`src/rtl/osch_pkg.sv`:
```
// Shared types and elaboration-time helpers for the osch oscillator emulation.
// Holds the state enum, the phase increment formula and the startup counter width.
package osch_pkg;

  typedef enum logic [1:0] {
    STOP = 2'd0,
    WARM = 2'd1,
    RUN  = 2'd2
  } state_t;

  // INC = round(2^acc_w * 2 * nom / ref). The 64-bit product is safe for acc_w up to 32.
  function automatic logic [63:0] calc_inc(input int unsigned ref_khz,
                                           input int unsigned nom_khz,
                                           input int unsigned acc_w);
    logic [63:0] num;
    num = (64'd1 << acc_w) * (64'(nom_khz) * 64'd2);
    return (num + 64'(ref_khz / 2)) / 64'(ref_khz);
  endfunction

  function automatic int cnt_width(input int unsigned cycles);
    return $clog2(cycles + 1);
  endfunction

endpackage

```
`src/rtl/osch_phase_acc.sv`:
```
// Phase accumulator, carry generation and output toggle flop for osch.
// With OSCH_TICK_EN defined it also produces a registered rising-edge strobe.
module osch_phase_acc #(
  parameter int              ACC_W = 32,
  parameter logic [ACC_W-1:0] INC  = '0
) (
  input  logic clk,
  input  logic rst_n,
  input  logic en,
  input  logic clr,
  output logic osc
`ifdef OSCH_TICK_EN
  ,
  output logic tick
`endif
);

  logic [ACC_W-1:0] acc_reg;
  logic             osc_reg;
  logic [ACC_W:0]   sum;

  assign sum = {1'b0, acc_reg} + {1'b0, INC};
  assign osc = osc_reg;

  always_ff @(posedge clk or negedge rst_n) begin
    if (!rst_n) begin
      acc_reg <= '0;
      osc_reg <= 1'b0;
    end else if (clr) begin
      acc_reg <= '0;
      osc_reg <= 1'b0;
    end else if (en) begin
      acc_reg <= sum[ACC_W-1:0];
      if (sum[ACC_W]) begin
        osc_reg <= ~osc_reg;
      end
    end
  end

`ifdef OSCH_TICK_EN
  logic tick_reg;

  // A carry while osc is low is exactly the edge where osc goes 0->1.
  always_ff @(posedge clk or negedge rst_n) begin
    if (!rst_n) begin
      tick_reg <= 1'b0;
    end else begin
      tick_reg <= en && !clr && sum[ACC_W] && !osc_reg;
    end
  end

  assign tick = tick_reg;
`endif

endmodule

```
`src/rtl/osch.sv`:
```
// Soft emulation of the on-chip oscillator: fractional divider with standby and startup delay.
// Optional feature macro OSCH_TICK_EN adds the osc_tick rising-edge strobe output.
module osch
  import osch_pkg::*;
#(
  parameter int unsigned REF_FREQ_KHZ   = 100000,
  parameter int unsigned NOM_FREQ_KHZ   = 16630,
  parameter int          ACC_W          = 32,
  parameter int unsigned STARTUP_CYCLES = 16
) (
  input  logic clk,
  input  logic rst_n,
  input  logic stdby,
  output logic osc,
  output logic sedstdby
`ifdef OSCH_TICK_EN
  ,
  output logic osc_tick
`endif
);

  localparam int               CNT_W    = cnt_width(STARTUP_CYCLES);
  localparam logic [63:0]      INC_FULL = calc_inc(REF_FREQ_KHZ, NOM_FREQ_KHZ, ACC_W);
  localparam logic [ACC_W-1:0] INC      = INC_FULL[ACC_W-1:0];
  localparam logic [CNT_W-1:0] CNT_INIT = CNT_W'(STARTUP_CYCLES);
  localparam logic [CNT_W-1:0] CNT_ONE  = CNT_W'(1);

  state_t           state_reg;
  logic [CNT_W-1:0] cnt_reg;
  logic             sedstdby_reg;
  logic             acc_en;

  // Standby is honoured on the very edge that samples it, regardless of state.
  always_ff @(posedge clk or negedge rst_n) begin
    if (!rst_n) begin
      state_reg    <= WARM;
      cnt_reg      <= CNT_INIT;
      sedstdby_reg <= 1'b1;
    end else if (stdby) begin
      state_reg    <= STOP;
      cnt_reg      <= CNT_INIT;
      sedstdby_reg <= 1'b1;
    end else begin
      case (state_reg)
        STOP: begin
          state_reg    <= WARM;
          sedstdby_reg <= 1'b1;
        end
        WARM: begin
          cnt_reg <= cnt_reg - CNT_ONE;
          if (cnt_reg == CNT_ONE) begin
            state_reg    <= RUN;
            sedstdby_reg <= 1'b0;
          end
        end
        RUN: begin
          sedstdby_reg <= 1'b0;
        end
        default: begin
          state_reg    <= STOP;
          cnt_reg      <= CNT_INIT;
          sedstdby_reg <= 1'b1;
        end
      endcase
    end
  end

  assign acc_en   = (state_reg == RUN);
  assign sedstdby = sedstdby_reg;

  osch_phase_acc #(
    .ACC_W (ACC_W),
    .INC   (INC)
  ) u_phase_acc (
    .clk   (clk),
    .rst_n (rst_n),
    .en    (acc_en),
    .clr   (stdby),
    .osc   (osc)
`ifdef OSCH_TICK_EN
    ,
    .tick  (osc_tick)
`endif
  );

endmodule

```
`config.mk`:
```
export PLATFORM = ihp-sg13g2
export DESIGN_NAME = osch
export DESIGN_NICKNAME = d
export VERILOG_FILES = /design/src/rtl/osch_pkg.sv /design/src/rtl/osch_phase_acc.sv /design/src/rtl/osch.sv
export SDC_FILE = /design/constraint.sdc
export NUM_CORES = 1
export LEC_CHECK = 0
export BUFFER_PORTS_ARGS = -buffer_cell sg13g2_buf_2
export CORE_UTILIZATION = 31
export DETAILED_ROUTE_END_ITERATION = 6
export REMOVE_ABC_BUFFERS = 1
export SETUP_SLACK_MARGIN = 0.02
export SKIP_CTS_REPAIR_TIMING = 1
export SYNTH_ARGS = -nofsm -noshare
export SYNTH_HDL_FRONTEND = slang
export SYNTH_SLANG_ARGS = --single-unit
```
`constraint.sdc`:
```
create_clock -name clk -period 1.2 [get_ports clk]
set_input_delay 0.06 -clock clk [delete_from_list [all_inputs] [get_ports clk]]
set_output_delay 0.06 -clock clk [all_outputs]
set_load 0.02 [all_outputs]
```
`ihp-sg13g2_excerpts/config.mk`:
```
# Excerpt of ihp-sg13g2/config.mk
# The design's config.mk overrides what is set with ?=.
export DONT_USE_CELLS += \
sg13g2_lgcp_1 \
sg13g2_sighold \
sg13g2_slgcp_1 \
sg13g2_dfrbp_2
export IO_PLACER_V ?= Metal2
export IO_PLACER_H ?= Metal3
export MIN_ROUTING_LAYER    ?= Metal2
export MAX_ROUTING_LAYER    ?= Metal5
```
`ihp-sg13g2_excerpts/tech.lef`:
```
# Excerpt of ihp-sg13g2/lef/sg13g2_tech.lef
LAYER Metal1
  TYPE ROUTING ;
  DIRECTION HORIZONTAL ;
  PITCH 0.42 ;
  WIDTH 0.16 ;
END Metal1
LAYER Metal2
  TYPE ROUTING ;
  DIRECTION VERTICAL ;
  PITCH 0.48 ;
  WIDTH 0.20 ;
END Metal2
LAYER Metal3
  TYPE ROUTING ;
  DIRECTION HORIZONTAL ;
  PITCH 0.42 ;
  WIDTH 0.20 ;
END Metal3
LAYER Metal4
  TYPE ROUTING ;
  DIRECTION VERTICAL ;
  PITCH 0.48 ;
  WIDTH 0.20 ;
END Metal4
LAYER Metal5
  TYPE ROUTING ;
  DIRECTION HORIZONTAL ;
  PITCH 0.42 ;
  WIDTH 0.20 ;
END Metal5
# Excerpt of ihp-sg13g2/lef/sg13g2_stdcell.lef
SITE CoreSite
  CLASS CORE ;
  SIZE 0.48 BY 3.78 ;
END CoreSite
```
`ihp-sg13g2_excerpts/setRC.tcl`:
```
# Excerpt of ihp-sg13g2/setRC.tcl
# Resistance in kohm and capacitance in pF, per um of wire. Final timing uses extracted values instead.
set_layer_rc -layer Metal2 -resistance 2.53519E-03 -capacitance 1.69121E-04
set_layer_rc -layer Metal3 -resistance 1.54329E-03 -capacitance 1.82832E-04
set_layer_rc -layer Metal4 -resistance 6.31424E-04 -capacitance 1.66454E-04
set_layer_rc -layer Metal5 -resistance 6.84051E-04 -capacitance 8.57431E-05
set_wire_rc -signal -resistance 2.07259E-03 -capacitance 1.73072E-04
set_wire_rc -clock -resistance 2.48603E-03 -capacitance 1.44812E-04
```
`ihp-sg13g2_excerpts/cells.lib`:
```
/* An excerpt, not the whole library; the values are those that the flow read. Cells: for some kinds
   of gate, the type with the most instances after synthesis (run 1). Some cells of the worst setup
   path after layout (run 1) are included. Some of that path's arcs have their delay table, with
   only the index points near the path's slews and loads. Where several tables fit an arc's edges,
   the slowest sets its delay; tables that set no delay on this path are left out. The other tables
   are samples, cut to their first index points. Other cells, attributes and tables are omitted. */
/* ihp-sg13g2/lib/sg13g2_stdcell_typ_1p20V_25C.lib */
library (sg13g2_stdcell_typ_1p20V_25C) {
  delay_model : table_lookup;
  capacitive_load_unit (1,pf);
  leakage_power_unit : "1pW";
  time_unit : "1ns";
  voltage_unit : "1V";
  input_threshold_pct_fall : 50;
  input_threshold_pct_rise : 50;
  nom_temperature : 25;
  nom_voltage : 1.2;
  output_threshold_pct_fall : 50;
  output_threshold_pct_rise : 50;
  slew_lower_threshold_pct_fall : 20;
  slew_lower_threshold_pct_rise : 20;
  slew_upper_threshold_pct_fall : 80;
  slew_upper_threshold_pct_rise : 80;
  operating_conditions (sg13g2_stdcell_typ_1p20V_25C) {
    process : 1;
    temperature : 25;
    voltage : 1.2;
  }
  lu_table_template (TIMING_DELAY_7x7ds1) {
    variable_1 : input_net_transition;
    variable_2 : total_output_net_capacitance;
  }
  power_lut_template (passive_POWER_7x1ds1) {
    variable_1 : input_transition_time;
  }
  cell (sg13g2_a21oi_1) {
    area : 9.072;
    cell_leakage_power : 114.477;
    pin (Y) {
      direction : "output";
      function : "!((A1*A2)+B1)";
    }
    pin (A1) {
      direction : "input";
      capacitance : 0.00301392;
      rise_capacitance : 0.00298592;
      fall_capacitance : 0.00304192;
    }
    pin (A2) {
      direction : "input";
      capacitance : 0.00304949;
      rise_capacitance : 0.00309582;
      fall_capacitance : 0.00300316;
    }
    pin (B1) {
      direction : "input";
      capacitance : 0.00287829;
      rise_capacitance : 0.0029488;
      fall_capacitance : 0.00280779;
    }
  }
  cell (sg13g2_a221oi_1) {
    area : 14.5152;
    pin (Y) {
      direction : "output";
      function : "!((A1*A2)+(B1*B2)+C1)";
      timing () {
        related_pin : "B1";
        timing_sense : negative_unate;
        timing_type : combinational;
        when : "(A1 * !A2 * B2 * !C1)";
        cell_fall (TIMING_DELAY_7x7ds1) {
          index_1 ("0.0186, 0.0966");
          index_2 ("0.001, 0.0234");
          values ( \
            "0.0456987, 0.140543", \
            "0.0772352, 0.182867" \
          );
        }
      }
    }
    pin (A1) {
      direction : "input";
      capacitance : 0.00296655;
      rise_capacitance : 0.00294125;
      fall_capacitance : 0.00299185;
    }
    pin (A2) {
      direction : "input";
      capacitance : 0.00300247;
      rise_capacitance : 0.00305076;
      fall_capacitance : 0.00295419;
    }
    pin (B1) {
      direction : "input";
      capacitance : 0.00292453;
      rise_capacitance : 0.00291621;
      fall_capacitance : 0.00293285;
    }
    pin (B2) {
      direction : "input";
      capacitance : 0.00302059;
      rise_capacitance : 0.00308525;
      fall_capacitance : 0.00295594;
    }
    pin (C1) {
      direction : "input";
      capacitance : 0.0028559;
      rise_capacitance : 0.00293337;
      fall_capacitance : 0.00277843;
    }
  }
  cell (sg13g2_buf_8) {
    area : 23.5872;
    pin (X) {
      direction : "output";
      function : "A";
      timing () {
        related_pin : "A";
        timing_sense : positive_unate;
        timing_type : combinational;
        cell_rise (TIMING_DELAY_7x7ds1) {
          index_1 ("0.0186, 0.0966, 0.174, 0.3294");
          index_2 ("0.001, 0.1872");
          values ( \
            "0.0558704, 0.128711", \
            "0.0936785, 0.167695", \
            "0.118276, 0.194256", \
            "0.153844, 0.234287" \
          );
        }
      }
    }
    pin (A) {
      direction : "input";
      capacitance : 0.00856578;
      rise_capacitance : 0.00870885;
      fall_capacitance : 0.00842272;
    }
  }
  cell (sg13g2_dfrbpq_1) {
    area : 48.9888;
    cell_leakage_power : 510.516;
    pin (Q) {
      direction : "output";
      function : "IQ";
    }
    pin (CLK) {
      direction : "input";
      capacitance : 0.00276968;
      rise_capacitance : 0.00296935;
      fall_capacitance : 0.00253673;
      internal_power () {
        rise_power (passive_POWER_7x1ds1) {
          index_1 ("0.0186, 0.0966, 0.174");
          values ( \
            "0.0110468, 0.0106605, 0.0106869" \
          );
        }
      }
    }
    pin (D) {
      direction : "input";
      capacitance : 0.00141962;
      rise_capacitance : 0.00140953;
      fall_capacitance : 0.00142972;
    }
    pin (RESET_B) {
      direction : "input";
      capacitance : 0.00508666;
      rise_capacitance : 0.00509659;
      fall_capacitance : 0.00507838;
    }
    ff (IQ,IQN) {
      clear : "RESET_B'";
      clocked_on : "CLK";
      next_state : "D";
    }
  }
  cell (sg13g2_dfrbpq_2) {
    area : 50.8032;
    pin (Q) {
      direction : "output";
      function : "IQ";
      timing () {
        related_pin : "CLK";
        timing_sense : non_unate;
        timing_type : rising_edge;
        cell_rise (TIMING_DELAY_7x7ds1) {
          index_1 ("0.0186, 0.0966, 0.174");
          index_2 ("0.001, 0.0468, 0.078");
          values ( \
            "0.167479, 0.239245, 0.282804", \
            "0.205028, 0.276785, 0.320311", \
            "0.230715, 0.302456, 0.345941" \
          );
        }
      }
    }
    pin (CLK) {
      direction : "input";
      capacitance : 0.00277906;
      rise_capacitance : 0.00297907;
      fall_capacitance : 0.00254571;
    }
    pin (D) {
      direction : "input";
      capacitance : 0.00142328;
      rise_capacitance : 0.00141333;
      fall_capacitance : 0.00143324;
    }
    pin (RESET_B) {
      direction : "input";
      capacitance : 0.00513072;
      rise_capacitance : 0.00514108;
      fall_capacitance : 0.00512209;
    }
    ff (IQ,IQN) {
      clear : "RESET_B'";
      clocked_on : "CLK";
      next_state : "D";
    }
  }
  cell (sg13g2_mux2_1) {
    area : 18.144;
    pin (X) {
      direction : "output";
      function : "(!S*A0)+(S*A1)";
      timing () {
        related_pin : "S";
        timing_sense : negative_unate;
        timing_type : combinational;
        when : "(A0 * !A1)";
        cell_fall (TIMING_DELAY_7x7ds1) {
          index_1 ("0.0186, 0.0966, 0.174, 0.3294");
          index_2 ("0.001, 0.0234");
          values ( \
            "0.138607, 0.204684", \
            "0.171992, 0.237997", \
            "0.193266, 0.259153", \
            "0.223782, 0.289763" \
          );
        }
      }
    }
    pin (A0) {
      direction : "input";
      capacitance : 0.00278055;
      rise_capacitance : 0.00282301;
      fall_capacitance : 0.00273808;
    }
    pin (A1) {
      direction : "input";
      capacitance : 0.00288461;
      rise_capacitance : 0.0029269;
      fall_capacitance : 0.00284232;
    }
    pin (S) {
      direction : "input";
      capacitance : 0.00505031;
      rise_capacitance : 0.00509659;
      fall_capacitance : 0.00500403;
    }
  }
  cell (sg13g2_nand2b_1) {
    area : 9.072;
    pin (Y) {
      direction : "output";
      function : "!(!A_N*B)";
      timing () {
        related_pin : "A_N";
        timing_sense : positive_unate;
        timing_type : combinational;
        cell_fall (TIMING_DELAY_7x7ds1) {
          index_1 ("0.0966, 0.174");
          index_2 ("0.001, 0.0234, 0.039");
          values ( \
            "0.0948581, 0.191487, 0.25572", \
            "0.11484, 0.211766, 0.276001" \
          );
        }
      }
    }
    pin (A_N) {
      direction : "input";
      capacitance : 0.00224218;
      rise_capacitance : 0.0022721;
      fall_capacitance : 0.00221226;
    }
    pin (B) {
      direction : "input";
      capacitance : 0.00302537;
      rise_capacitance : 0.00314371;
      fall_capacitance : 0.00290704;
    }
  }
  cell (sg13g2_nor2_1) {
    area : 7.2576;
    cell_leakage_power : 82.9235;
    pin (Y) {
      direction : "output";
      function : "!(A+B)";
    }
    pin (A) {
      direction : "input";
      capacitance : 0.00304068;
      rise_capacitance : 0.00301218;
      fall_capacitance : 0.00306918;
    }
    pin (B) {
      direction : "input";
      capacitance : 0.00291906;
      rise_capacitance : 0.00299277;
      fall_capacitance : 0.00284534;
    }
  }
  cell (sg13g2_o21ai_1) {
    area : 9.072;
    pin (Y) {
      direction : "output";
      function : "!((A1+A2)*B1)";
      timing () {
        related_pin : "A1";
        timing_sense : negative_unate;
        timing_type : combinational;
        cell_rise (TIMING_DELAY_7x7ds1) {
          index_1 ("0.0186, 0.0966, 0.174");
          index_2 ("0.001, 0.0234");
          values ( \
            "0.0668415, 0.223627", \
            "0.0953483, 0.256032", \
            "0.113884, 0.283765" \
          );
        }
      }
      timing () {
        related_pin : "A2";
        timing_sense : negative_unate;
        timing_type : combinational;
        cell_rise (TIMING_DELAY_7x7ds1) {
          index_1 ("0.0186, 0.0966, 0.174");
          index_2 ("0.001, 0.0234");
          values ( \
            "0.0584838, 0.216364", \
            "0.0878974, 0.251992", \
            "0.108542, 0.286795" \
          );
        }
      }
    }
    pin (A1) {
      direction : "input";
      capacitance : 0.00337155;
      rise_capacitance : 0.00346418;
      fall_capacitance : 0.00327892;
    }
    pin (A2) {
      direction : "input";
      capacitance : 0.0033406;
      rise_capacitance : 0.00352754;
      fall_capacitance : 0.00315366;
    }
    pin (B1) {
      direction : "input";
      capacitance : 0.00320963;
      rise_capacitance : 0.00329962;
      fall_capacitance : 0.00311964;
    }
  }
}
```
# Yosys cells after proc, flatten, opt, wreduce, memory -nomap -nowiden
# Cells that the tools add are included.
word_totals:
  register_bits: 41
  input_bits: 3
  out_inout_bits: 2
  word_cells: 33
classes:
  add_sub_neg: 2
  eq_ne: 6
  n_mux: 13
  n_bitwise: 1
  n_reduce_logical: 6
op_table:
  columns: ["operator", "count"]
  rows:
  - ["$mux 32", 2]
  - ["$add 32x31->33 const B", 1]
  - ["$pmux 5 s2", 1]
  - ["$pmux 2 s3", 1]
  - ["$eq 5x1->1 const B", 1]
  - ["$mux 1", 5]
  - ["$mux 5", 1]
  - ["$sub 5x1->5 const B", 1]
  - ["$mux 2", 2]
  - ["$reduce_and 2->1", 2]
  - ["$reduce_bool 2->1", 2]
  - ["$ne 3x3->1 const B", 1]
  - ["$eq 2x1->1 const B", 1]
  - ["$eq 2x2->1 const B", 1]
  - ["$logic_not 2->1", 1]
  - ["$ne 2x1->1 const B", 1]
  - ["$ne 2x2->1 const B", 1]
  - ["$pmux 1 s2", 1]
  - ["$reduce_or 2->1", 1]
  - ["$not 1->1", 1]

# Depth between registers and ports, before layout
# Gate-level depths: netlist (run 1).
depth:
  word_depth: 4
  depth_mapped: 7
  mapped_depth_nobuf: 6

# Hierarchy
# From an unflattened synthesis (run 1), not the netlist that was laid out.
hier_totals:
  hier_cells: 244
  hier_area_um2: 4009.8
modules_own_cells:
  columns: ["mod", "n_inst", "cells_each", "area_per_inst_um2", "seq_area_each_um2"]
  rows:
  - ["osch_phase_acc", 1, 199, 3229.6, 1616.6]
  - ["osch", 1, 45, 780.2, 391.9]

# Least setup slack after synthesis (run 1)
# No wires, ideal clock.
synth_path:
  path_type: "register to register"
  from: "register u_phase_acc.acc_reg[17]"
  to: "register u_phase_acc.acc_reg[28]"
  setup_time_ns: 0.122
  arrival_ns: 1.077
  required_ns: 1.078
  setup_slack_ns: 0.001
  stages_incl_launch_ff: 7
  n_path_buf: 0
  period_less_slack_ns: 1.199
  path_cell_list: "dfrbpq_1 -> inv_1 -> nor4_2 -> and4_1 -> a221oi_1 -> o21ai_1 -> mux2_1"
synth_between:
  elab_chain_cells: 3
synth_rtl:
  columns: ["element", "line_no", "rtl"]
  rows:
  - ["from (decl)", "osch_phase_acc.sv:18", "logic [ACC_W-1:0] acc_reg;"]
  - ["from (signal assigned)", "osch_phase_acc.sv:33", "acc_reg <= sum[ACC_W-1:0];"]
  - ["$add 32x31->33", "osch_phase_acc.sv:22", "assign sum = {1'b0, acc_reg} + {1'b0, INC};"]
  - ["$mux 32", "osch_phase_acc.sv:32", "end else if (en) begin"]
  - ["$mux 32", "osch_phase_acc.sv:29", "end else if (clr) begin"]
# Every way passes these cells. The select of a mux whose other input is x is not followed.
# A chain may end at the register's enable or synchronous reset.

# Worst setup path in the final report (run 1)
layout_path:
  from: "register u_phase_acc.acc_reg[5]"
  to: "register u_phase_acc.acc_reg[28]"
# Same word-level chain as after synthesis.

# Use of the excerpt's cells after synthesis (run 1)
synth_cells_by_type:
  columns: ["cell", "count", "area_um2"]
  rows:
  - ["dfrbpq_1", 41, 2008.5]
  - ["nor2_1", 37, 268.5]
  - ["a21oi_1", 26, 235.9]
  - ["o21ai_1", 24, 217.7]
  - ["a221oi_1", 6, 87.1]
  - ["mux2_1", 3, 54.4]
  - ["nand2b_1", 2, 18.1]
  - ["other types (25)", 125, 1264.6]
  - ["all cells", 264, 4154.9]

# Slew, load and delay along the final worst setup path (run 1)
# With extracted wires. A load is pins plus wire; the timer also models wire resistance, so a delay can differ from the table's value at that load.
layout_launch:
  path_type: "register to register"
  launch_clock_arrival_ns: 0.2254
layout_path_arcs:
  columns: ["cell", "pins", "edges", "wire_delay_in_ns", "input_transition_ns", "fanout", "output_load_pF", "cell_delay_ns", "t_out_ns"]
  rows:
  - ["dfrbpq_2", "CLK -> Q", "rise -> rise", 0.0000, 0.0425, 2, 0.0095, 0.1922, 0.4176]
  - ["nand4_1", "D -> Y", "rise -> fall", 0.0001, 0.0338, 2, 0.0064, 0.1307, 0.5484]
  - ["nand2b_1", "A_N -> Y", "fall -> fall", 0.0000, 0.1056, 1, 0.0078, 0.1265, 0.6749]
  - ["o21ai_1", "A1 -> Y", "fall -> rise", 0.0001, 0.0612, 1, 0.0143, 0.1766, 0.8516]
  - ["buf_8", "A -> X", "rise -> rise", 0.0003, 0.1709, 8, 0.0361, 0.1314, 0.9834]
  - ["a221oi_1", "B1 -> Y", "rise -> fall", 0.0005, 0.0371, 3, 0.0148, 0.1130, 1.0969]
  - ["o21ai_1", "A2 -> Y", "fall -> rise", 0.0001, 0.1297, 1, 0.0060, 0.1346, 1.2316]
  - ["mux2_1", "S -> X", "rise -> fall", 0.0000, 0.1067, 1, 0.0022, 0.1782, 1.4098]
layout_capture:
  arrival_ns: 1.4098
  required_ns: 1.3180
  setup_slack_ns: -0.0919

==> qor.yml, run 1 <==
status: "finished with violations"
violations: "setup timing"
nets: 329
power.total_mw: 2.65
hp-class: "in -> async"
wl_metal3_microns: 3080
avgRoutedWirePerCell_microns: 20.9
drc: 0
synthCells: 264
pre_cts_ws_ps: -45.5
syn_avg_cell_area_sq_um: 15.7
drtAntennaViolNets: 0
synth-seq-cells: 41
synthSimpleGateAreaFrac_pct: 25.6
die_width_microns: 151
seq_area_sq_um: 2010
fillers: 847
metal2Wirelength_microns: 3690
ys_seq_area_share_pct: 48.3
track_usage_pct: 4.44
fin_skew_ps: 3.58
synth_compound_area_share_pct: 14.6
gp_congestion: 0.460
hpwl_microns: 4940
highest_layer: "Metal4"
setup_viol: 16
n_antenna_cell: 0
area_growth_pct: 15.7
multi_input_area_sq_um: 2020
finalHoldViolations: 0
drive_gt1_share_pct: 11.8
cts_max_level: 3
port_buffers: 4
fmax_ghz: 0.774
worst_pin_slew_ps: 265
rsz0062_at_grt: "yes"
muxShareOfSynthArea_pct: 1.31
start_kind: "flip-flop"
die-area_sq_um: 22700
largest_reg_flops: 32
critPathKind: "reg -> reg"
grt_pass1_vias: 1993
yosys_warnings: 1
routed_wl_microns: 6920
drt_iter0_drc: 129
fin_crit_sh_pct: 108
maxCapViolations: 0
synth_cell_types: 32
fin_crit_ps: 1290
grt_overflow: 0
cp_data_required_time_ps: 1320
drv_slew: 0
clk_latency_ps: 230
root_buffer: "buf_4"
clk_pin_slew_ps: 50
total_leakage_power_nw: 531
dr.pass1.iters: 5
route.metal4.wl_microns: 155
power_density_nw_per_um2: 551
slew_headroom_pct: 89.4
synthXorXnorAreaFrac_pct: 6.29
cts.path.max_buffers: 2
rows: 30
cts_made_buffers: 9
vdd_drop_max_v: 0.00456
via_count: 2018
initial_core_util_pct: 31.8
worst_slack_ps: -91.9
num_tap_cells: 0
cp_data_arrival_time_ps: 1410
worstSetupEndpointType: "flip-flop"
synth_comb_area_leader: "simple AND/OR/NAND/NOR gates"
coreArea_sq_um: 13100
antenna_found_initial: 0
drv_fanout: 0
worstPathMaxFanout: 8
cts_tree: "built"
synthesis.area_sq_um: 4150
ioPinCount: 5
grt_pass1_wl_microns: 11500
dieHeight_microns: 151
grt_max_degree: 9
via_per_inst: 6.10
cts.sink_count: 41
[worst paths after layout]
path	startpoint	endpoint	slack [ps]	cells after the start
max reg2reg	u_phase_acc.acc_reg[5]	u_phase_acc.acc_reg[28]	-90	7
min	rst_n	u_phase_acc.acc_reg[8]	70	1
min in group clk	stdby	u_phase_acc.acc_reg[19]	150	3
min reg2reg	u_phase_acc.osc	u_phase_acc.osc	320	2
max	u_phase_acc.acc_reg[5]	u_phase_acc.acc_reg[28]	-90	7
max in group asynchronous	rst_n	u_phase_acc.acc_reg[11]	730	3
[cells in the mapped netlist, drive strengths merged]
| cell type | n | share of area, % |
|---|---|---|
| nand4 | 5 | 1.3 |
| o21ai | 24 | 5.2 |
| nor3 | 12 | 2.6 |
| a21oi | 27 | 6.0 |
| inv | 9 | 1.2 |
| nand3b | 4 | 1.2 |
| or3 | 9 | 2.8 |
| buf | 14 | 2.7 |
| and3 | 1 | 0.31 |
| or2 | 4 | 0.87 |
| nand2 | 19 | 3.3 |
| nor2b | 9 | 2.0 |
| and2 | 5 | 1.1 |
| or4 | 1 | 0.35 |
| dfrbpq | 41 | 48 |
| and4 | 2 | 0.70 |
| a221oi | 6 | 2.1 |
| a22oi | 1 | 0.26 |
| xor2 | 8 | 2.8 |
| a21o | 3 | 0.96 |
| xnor2 | 10 | 3.5 |
| nor2 | 37 | 6.5 |
| nand2b | 2 | 0.44 |
| nand3 | 5 | 1.1 |
| mux2 | 3 | 1.3 |
| nor4 | 3 | 1.0 |
[per-layer routing]
metal   up-vias  track usage, %
Metal2      900            11.1
Metal4        0               0
Metal5        -               0
Metal1     1084               -
Metal3       34            7.07
[final cells by class]
| class | instances | share of cell area, % |
|---|---|---|
| multi-input cells | 200 | 42.1 |
| flip-flops and latches | 41 | 41.8 |
| repair buffers | 65 | 11.5 |
| clock buffers | 9 | 2.72 |
| inverters | 9 | 1.02 |
| clock inverters | 7 | 0.792 |
[through the flow]
step                cells  TNS (ps)  area [sq um]  util, %  hold WS [ps]
floorplan             250     -1770          4040        -           113
global placement      308     -20.6          4540     34.8           299
detailed placement    308      -167          4540     34.8           313
CTS                   324      -313          4710     36.0          67.3
global route          331     -2210          4810     36.8          62.3
finish                331      -829          4810     36.8          73.9
[report_power, final]
group	internal, mW	switching (mW)
Combinational	0.0491	0.0797
Clock	0.293	0.329
Sequential	1.88	0.0195
Total	2.22	0.428
[critical path, cell delays in order (launching register included)]
cell and delay [ps]:
dfrbpq_2 190, nand4_1 130, nand2b_1 130, o21ai_1 180
buf_8 130, a221oi_1 110, o21ai_1 130, mux2_1 180
[logic make-up (layout without fill, tap and decap cells)]
kind of cell	after synthesis	count (layout)
mux	3	3
xor+xnor	18	18
compound gates	61	61
flops	41	41
simple gates	118	118
buf+inv	23	90
[cell usage in the layout (no fill, tap or decap), types with 2 or more instances in the layout]
cell	n
buf_1	49
dfrbpq_1	39
nor2_1	36
o21ai_1	24
a21oi_1	23
inv_1	16
nand2_1	16
nor3_1	11
buf_4	11
buf_2	11
xnor2_1	10
nor2b_1	9
or3_1	8
xor2_1	8
a221oi_1	6
and2_1	5
nand4_1	5
nand3_1	5
nand3b_1	4
or2_1	4
a21oi_2	4
nand2_2	3
mux2_1	3
buf_8	3
and4_1	2
nand2b_1	2
a21o_1	2
nor4_1	2
dfrbpq_2	2
Power figures use the tool's default switching activity.
==> inputs of run 2 (changes only) <==
--- a/config.mk
+++ b/config.mk
@@ -8,6 +8,7 @@
 export BUFFER_PORTS_ARGS = -buffer_cell sg13g2_buf_2
 export CORE_UTILIZATION = 31
 export DETAILED_ROUTE_END_ITERATION = 6
+export PLACE_DENSITY = 0.58
 export REMOVE_ABC_BUFFERS = 1
 export SETUP_SLACK_MARGIN = 0.02
 export SKIP_CTS_REPAIR_TIMING = 1
==> run 2 against run 1 <==
  * The flow still finishes with violations (setup timing)
  * Count of clock-buffer cells in the layout unchanged
  * Sequential share of layout area down 0.69 points
  * Core utilization up 0.58 points
  * Critical path depth up 1
  * Flip-flop and latch count unchanged
  * Maximum frequency up 4.7%
  * Routed wire length up 0.77%
==> qor.yml, run 2 (synthesis results as in run 1) <==
ioPinCount: 5  # unchanged
fin_skew_ps: 5.55  # +1.97 ps
dr.pass1.iters: 4  # -1
grt_overflow: 0  # unchanged
cts_tree: "built"
worstSetupEndpointType: "flip-flop"
violations: "setup timing"
clk_pin_slew_ps: 40  # about the same
worst_slack_ps: -33.5  # +58.4 ps
rsz0062_at_grt: "yes"
seq_area_sq_um: 2010  # about the same
root_buffer: "buf_4"
die_width_microns: 151  # unchanged
design_area_sq_um: 4880  # +1.6%
fin_crit_sh_pct: 103  # -4.9 points
grt_max_degree: 9  # unchanged
utilization_pct: 37.4  # +0.58 points
placed_area_sq_um: 4630  # +2.1%
finalHoldViolations: 0  # unchanged
fillers: 862  # +1.8%
grt_pass1_vias: 2042  # +2.5%
cts_made_buffers: 9  # unchanged
worst_pin_slew_ps: 228  # -36.6 ps
final_common_cell: "buf_1"
gp_congestion: 0.454  # -1.5%
grt_pass1_wl_microns: 11500  # about the same
cts.sink_count: 41  # unchanged
cts_max_level: 3  # unchanged
maxCapViolations: 0  # unchanged
initial_core_util_pct: 31.8  # unchanged
wl_metal3_microns: 3240  # +5.4%
drv_slew: 0  # unchanged
hold_ws_ps: 11.5  # -62.3 ps
antenna_found_initial: 0  # unchanged
nets: 341  # +3.6%
tns_ps: -171  # +658 ps
drv_fanout: 0  # unchanged
fmax_ghz: 0.811  # +4.7%
via_per_inst: 5.79  # -5.0%
routed_wl_microns: 6980  # +0.77%
drive_gt1_share_pct: 11.4  # -0.41 points
cp_data_required_time_ps: 1310  # about the same
dieHeight_microns: 151  # unchanged
n_antenna_cell: 0  # unchanged
worstPathMaxFanout: 8  # unchanged
power_density_nw_per_um2: 544  # -1.3%
multi_input_area_sq_um: 2020  # about the same
clk_latency_ps: 230  # about the same
hpwl_microns: 5150  # +4.3%
via_count: 1987  # -1.5%
track_usage_pct: 4.55  # +0.11 points
drtAntennaViolNets: 0  # unchanged
cp_data_arrival_time_ps: 1350  # -60 ps
cts.path.max_buffers: 2  # unchanged
metal2Wirelength_microns: 3690  # about the same
start_kind: "flip-flop"
hp-class: "in -> reg"
fin_crit_ps: 1230  # -58.4 ps
vdd_drop_max_v: 0.00366  # -20%
slew_headroom_pct: 90.9  # +1.5 points
rows: 30  # unchanged
avgRoutedWirePerCell_microns: 20.3  # -2.8%
status: "finished with violations"
coreArea_sq_um: 13100  # unchanged
area_growth_pct: 17.6
setup_viol: 10  # -6
largest_reg_flops: 32  # unchanged
total_leakage_power_nw: 525  # -1.2%
drc: 0  # unchanged
port_buffers: 4  # unchanged
critPathKind: "reg -> reg"
route.metal4.wl_microns: 43  # -72%
layout_common_cells: "59 x buf_1, 40 x dfrbpq_1, 36 x nor2_1"
die-area_sq_um: 22700  # unchanged
drt_iter0_drc: 83  # -36%
num_tap_cells: 0  # unchanged
-- run 2: changes by cell type in the layout (fill, tap and decap cells not counted) --
cell	previous run	this run
dfrbpq_2	2	1
buf_1	49	59
a21oi_2	4	5
buf_4	11	9
nand2_1	16	18
nand2_2	3	1
a21oi_1	23	22
dfrbpq_1	39	40
buf_2	11	15
-- run 2: path summary, 6_finish.rpt --
check / start / endpoint / slack [ps] / cells after the start
max in group asynchronous: rst_n / cnt_reg[1] / 840 / 2
min in group asynchronous: rst_n / u_phase_acc.acc_reg[12] / 190 / 2
setup reg to reg: u_phase_acc.acc_reg[5] / u_phase_acc.acc_reg[17] / -30 / 8
setup / recovery: u_phase_acc.acc_reg[5] / u_phase_acc.acc_reg[17] / -30 / 8
hold reg to reg: u_phase_acc.acc_reg[14] / u_phase_acc.acc_reg[14] / 320 / 2
hold / removal: stdby / u_phase_acc.acc_reg[15] / 10 / 2
-- run 2: final cells by class --
type	instances	share of cell area [%]
timing repair buffer	77	13.0
clock buffer	9	2.67
clock inverter	7	0.780
inverter	9	1.00
multi-input combinational	200	41.4
sequential	41	41.2
-- run 2: report_power, final --
part / switching, mW / internal (mW) / total, mW
Clock: 0.331 / 0.293 / 0.625
Combinational: 0.0835 / 0.0521 / 0.136
Sequential: 0.0169 / 1.88 / 1.90
Total: 0.432 / 2.23 / 2.66
-- run 2: metrics by stage --
step                      power, mW  setup WS [ps]  cells
after floorplan                1.98           -165    250
after global placement         2.05          -37.2    322
after detailed placement       2.05          -48.7    322
after CTS                      2.68          -63.8    338
after global routing           2.75           -113    343
final                          2.66          -33.5    343
-- run 2: per-layer routing --
| metal | share of wire [%] | track usage (%) |
|---|---|---|
| Metal4 | 0.62 | 0 |
| Metal3 | 46 | 7.94 |
| Metal2 | 53 | 10.5 |
| Metal5 | 0 | 0 |
-- run 2: critical path: stages (launching register included) --
cell and delay [ps]:
dfrbpq_2 190, nand4_1 150, nand2b_1 110, o21ai_1 140, buf_8 120, a21oi_2 90, buf_2 110, or3_1 140
a21oi_2 70
==> inputs of run 3 (changes only) <==
--- a/config.mk
+++ b/config.mk
@@ -12,6 +12,7 @@
 export REMOVE_ABC_BUFFERS = 1
 export SETUP_SLACK_MARGIN = 0.02
 export SKIP_CTS_REPAIR_TIMING = 1
+export SKIP_LAST_GASP = 1
 export SYNTH_ARGS = -nofsm -noshare
 export SYNTH_HDL_FRONTEND = slang
 export SYNTH_SLANG_ARGS = --single-unit
==> run 3 against run 2 <==
  * The flow still finishes with violations (setup timing)
  * Routed wire length grew 0.26%
  * Maximum frequency shrank 0.39%
  * Power is essentially flat
  * Non-clock buffer count is the same
  * Critical path depth is the same
  * Worst hold slack lost 3.0 ps
  * Clock power is essentially flat
  * Largest cell class unchanged
  * Highest routed layer unchanged
==> qor.yml, run 3 (synthesis results as in run 1) <==
initial_core_util_pct: 31.8  # unchanged
clkPwrFrac_pct: 23.5  # about the same
n_antenna_cell: 0  # unchanged
p_sw_uw: 432  # about the same
track_usage_pct: 4.55  # unchanged
fillers: 864  # +0.23%
largest_reg_flops: 32  # unchanged
cts.sink_count: 41  # unchanged
routed_wl_microns: 7000  # +0.26%
hold_start: "stdby"
drv_slew: 0  # unchanged
rows: 30  # unchanged
hpwl_microns: 5150  # unchanged
ioPinCount: 5  # unchanged
grt_max_degree: 9  # unchanged
worst_pin_slew_ps: 228  # unchanged
finalHoldViolations: 0  # unchanged
p_comb_share_pct: 5.1  # about the same
rr_endpoint: "u_phase_acc.acc_reg[17]"
rsz0062_at_grt: "yes"
regToRegSetupSlack_ps: -40  # about the same
clk_pin_slew_ps: 40  # about the same
cts.path.max_buffers: 2  # unchanged
tns_ps: -194  # -23.6 ps
die_width_microns: 151  # unchanged
drtAntennaViolNets: 0  # unchanged
start_kind: "flip-flop"
num_tap_cells: 0  # unchanged
cts_made_buffers: 9  # unchanged
drive_gt1_share_pct: 11.1  # -0.29 points
clk_latency_ps: 230  # about the same
swShare_pct: 16.3  # about the same
pre_cts_ws_ps: -48.7  # unchanged
multi_input_area_sq_um: 2020  # -0.27%
setup_viol: 10  # unchanged
maxCapViolations: 0  # unchanged
whs_endpoint: "u_phase_acc.acc_reg[15]"
drt_iter0_drc: 83  # unchanged
drc: 0  # unchanged
critPathKind: "reg -> reg"
grt_overflow: 0  # unchanged
antenna_found_initial: 0  # unchanged
layout_common_cells: "59 x buf_1, 40 x dfrbpq_1, 36 x nor2_1"
drv_fanout: 0  # unchanged
seqPwrFrac_pct: 71.4  # about the same
via_per_inst: 5.81  # +0.30%
fin_crit_sh_pct: 103  # +0.40 points
hp-class: "in -> reg"
slew_headroom_pct: 90.9  # unchanged
hold_depth: 2  # unchanged
dr.pass1.iters: 4  # unchanged
nets: 341  # unchanged
cts_tree: "built"
vdd_drop_max_v: 0.00367  # about the same
port_buffers: 4  # unchanged
intPower_mw: 2.23  # about the same
cp_data_required_time_ps: 1310  # about the same
total_leakage_power_nw: 525  # about the same
status: "finished with violations"
final_common_cell: "buf_1"
worst_slack_ps: -38.4  # -4.83 ps
worstPathMaxFanout: 8  # unchanged
area_growth_pct: 17.4
power.total_mw: 2.66  # about the same
fmax_ghz: 0.808  # -0.39%
reg2reg_from: "u_phase_acc.acc_reg[5]"
gp_congestion: 0.454  # unchanged
coreArea_sq_um: 13100  # unchanged
worstSetupEndpointType: "flip-flop"
die-area_sq_um: 22700  # unchanged
power_density_nw_per_um2: 545  # +0.12%
cts_max_level: 3  # unchanged
hold_ws_ps: 8.58  # -2.97 ps
fin_skew_ps: 5.55  # +0.00165 ps
grt_pass1_wl_microns: 11500  # unchanged
grt_pass1_vias: 2042  # unchanged
fin_crit_ps: 1240  # +4.83 ps
violations: "setup timing"
via_count: 1993  # +0.30%
root_buffer: "buf_4"
avgRoutedWirePerCell_microns: 20.4  # +0.26%
cp_data_arrival_time_ps: 1350  # about the same
dieHeight_microns: 151  # unchanged
r2r_cells: 8  # unchanged
seq_area_sq_um: 2010  # unchanged
==> run 3: cell type report <==
class | instances | share of cell area [%]
Timing Repair Buffer | 77 | 13.0
Sequential cell | 41 | 41.2
Clock inverter | 7 | 0.781
Inverter | 9 | 1.00
Multi-Input combinational cell | 200 | 41.3
Clock buffer | 9 | 2.68
==> run 3: worst max-delay path by stage <==
stage | from | endpoint | cells past startpoint
floorplan | u_phase_acc.acc_reg[0] | u_phase_acc.acc_reg[19] | 6
global placement | u_phase_acc.acc_reg[8] | u_phase_acc.osc | 8
detailed placement | u_phase_acc.acc_reg[8] | u_phase_acc.osc | 8
CTS | u_phase_acc.acc_reg[8] | u_phase_acc.osc | 8
global route | u_phase_acc.acc_reg[5] | u_phase_acc.acc_reg[18] | 7
finish | u_phase_acc.acc_reg[5] | u_phase_acc.acc_reg[17] | 8
==> run 3: through the flow <==
| stage | utilization (%) | cells | instance area (sq um) |
|---|---|---|---|
| after floorplan | - | 250 | 4040 |
| after global placement | 35.5 | 322 | 4630 |
| after detailed placement | 35.5 | 322 | 4630 |
| after CTS | 36.8 | 338 | 4800 |
| after global routing | 37.3 | 343 | 4880 |
| final | 37.3 | 343 | 4880 |
==> run 3: power groups by stage <==
stage	sequential (mW)	combinational [mW]	clock [mW]
2_1_floorplan	1.92	0.0597	0
3_3_place_gp	1.92	0.133	0
3_5_place_dp	1.92	0.134	0
4_1_cts	1.90	0.135	0.649
5_1_grt	1.90	0.155	0.697
6_report	1.90	0.136	0.625
==> run 3: per-layer routing <==
| metal | global-route usage, % | wire, microns | share of wire, % |
|---|---|---|---|
| Metal5 | 0 | 0 | 0 |
| Metal4 | 0 | 39 | 0.56 |
| Metal3 | 7.94 | 3230 | 46 |
| Metal2 | 10.5 | 3730 | 53 |
==> run 3: worst max-delay path, stage by stage (launching register included) <==
cell      delay, ps
dfrbpq_2        190
nand4_1         150
nand2b_1        120
o21ai_1         140
buf_8           120
a21oi_2          90
buf_2           110
or3_1           140
a21oi_2          70
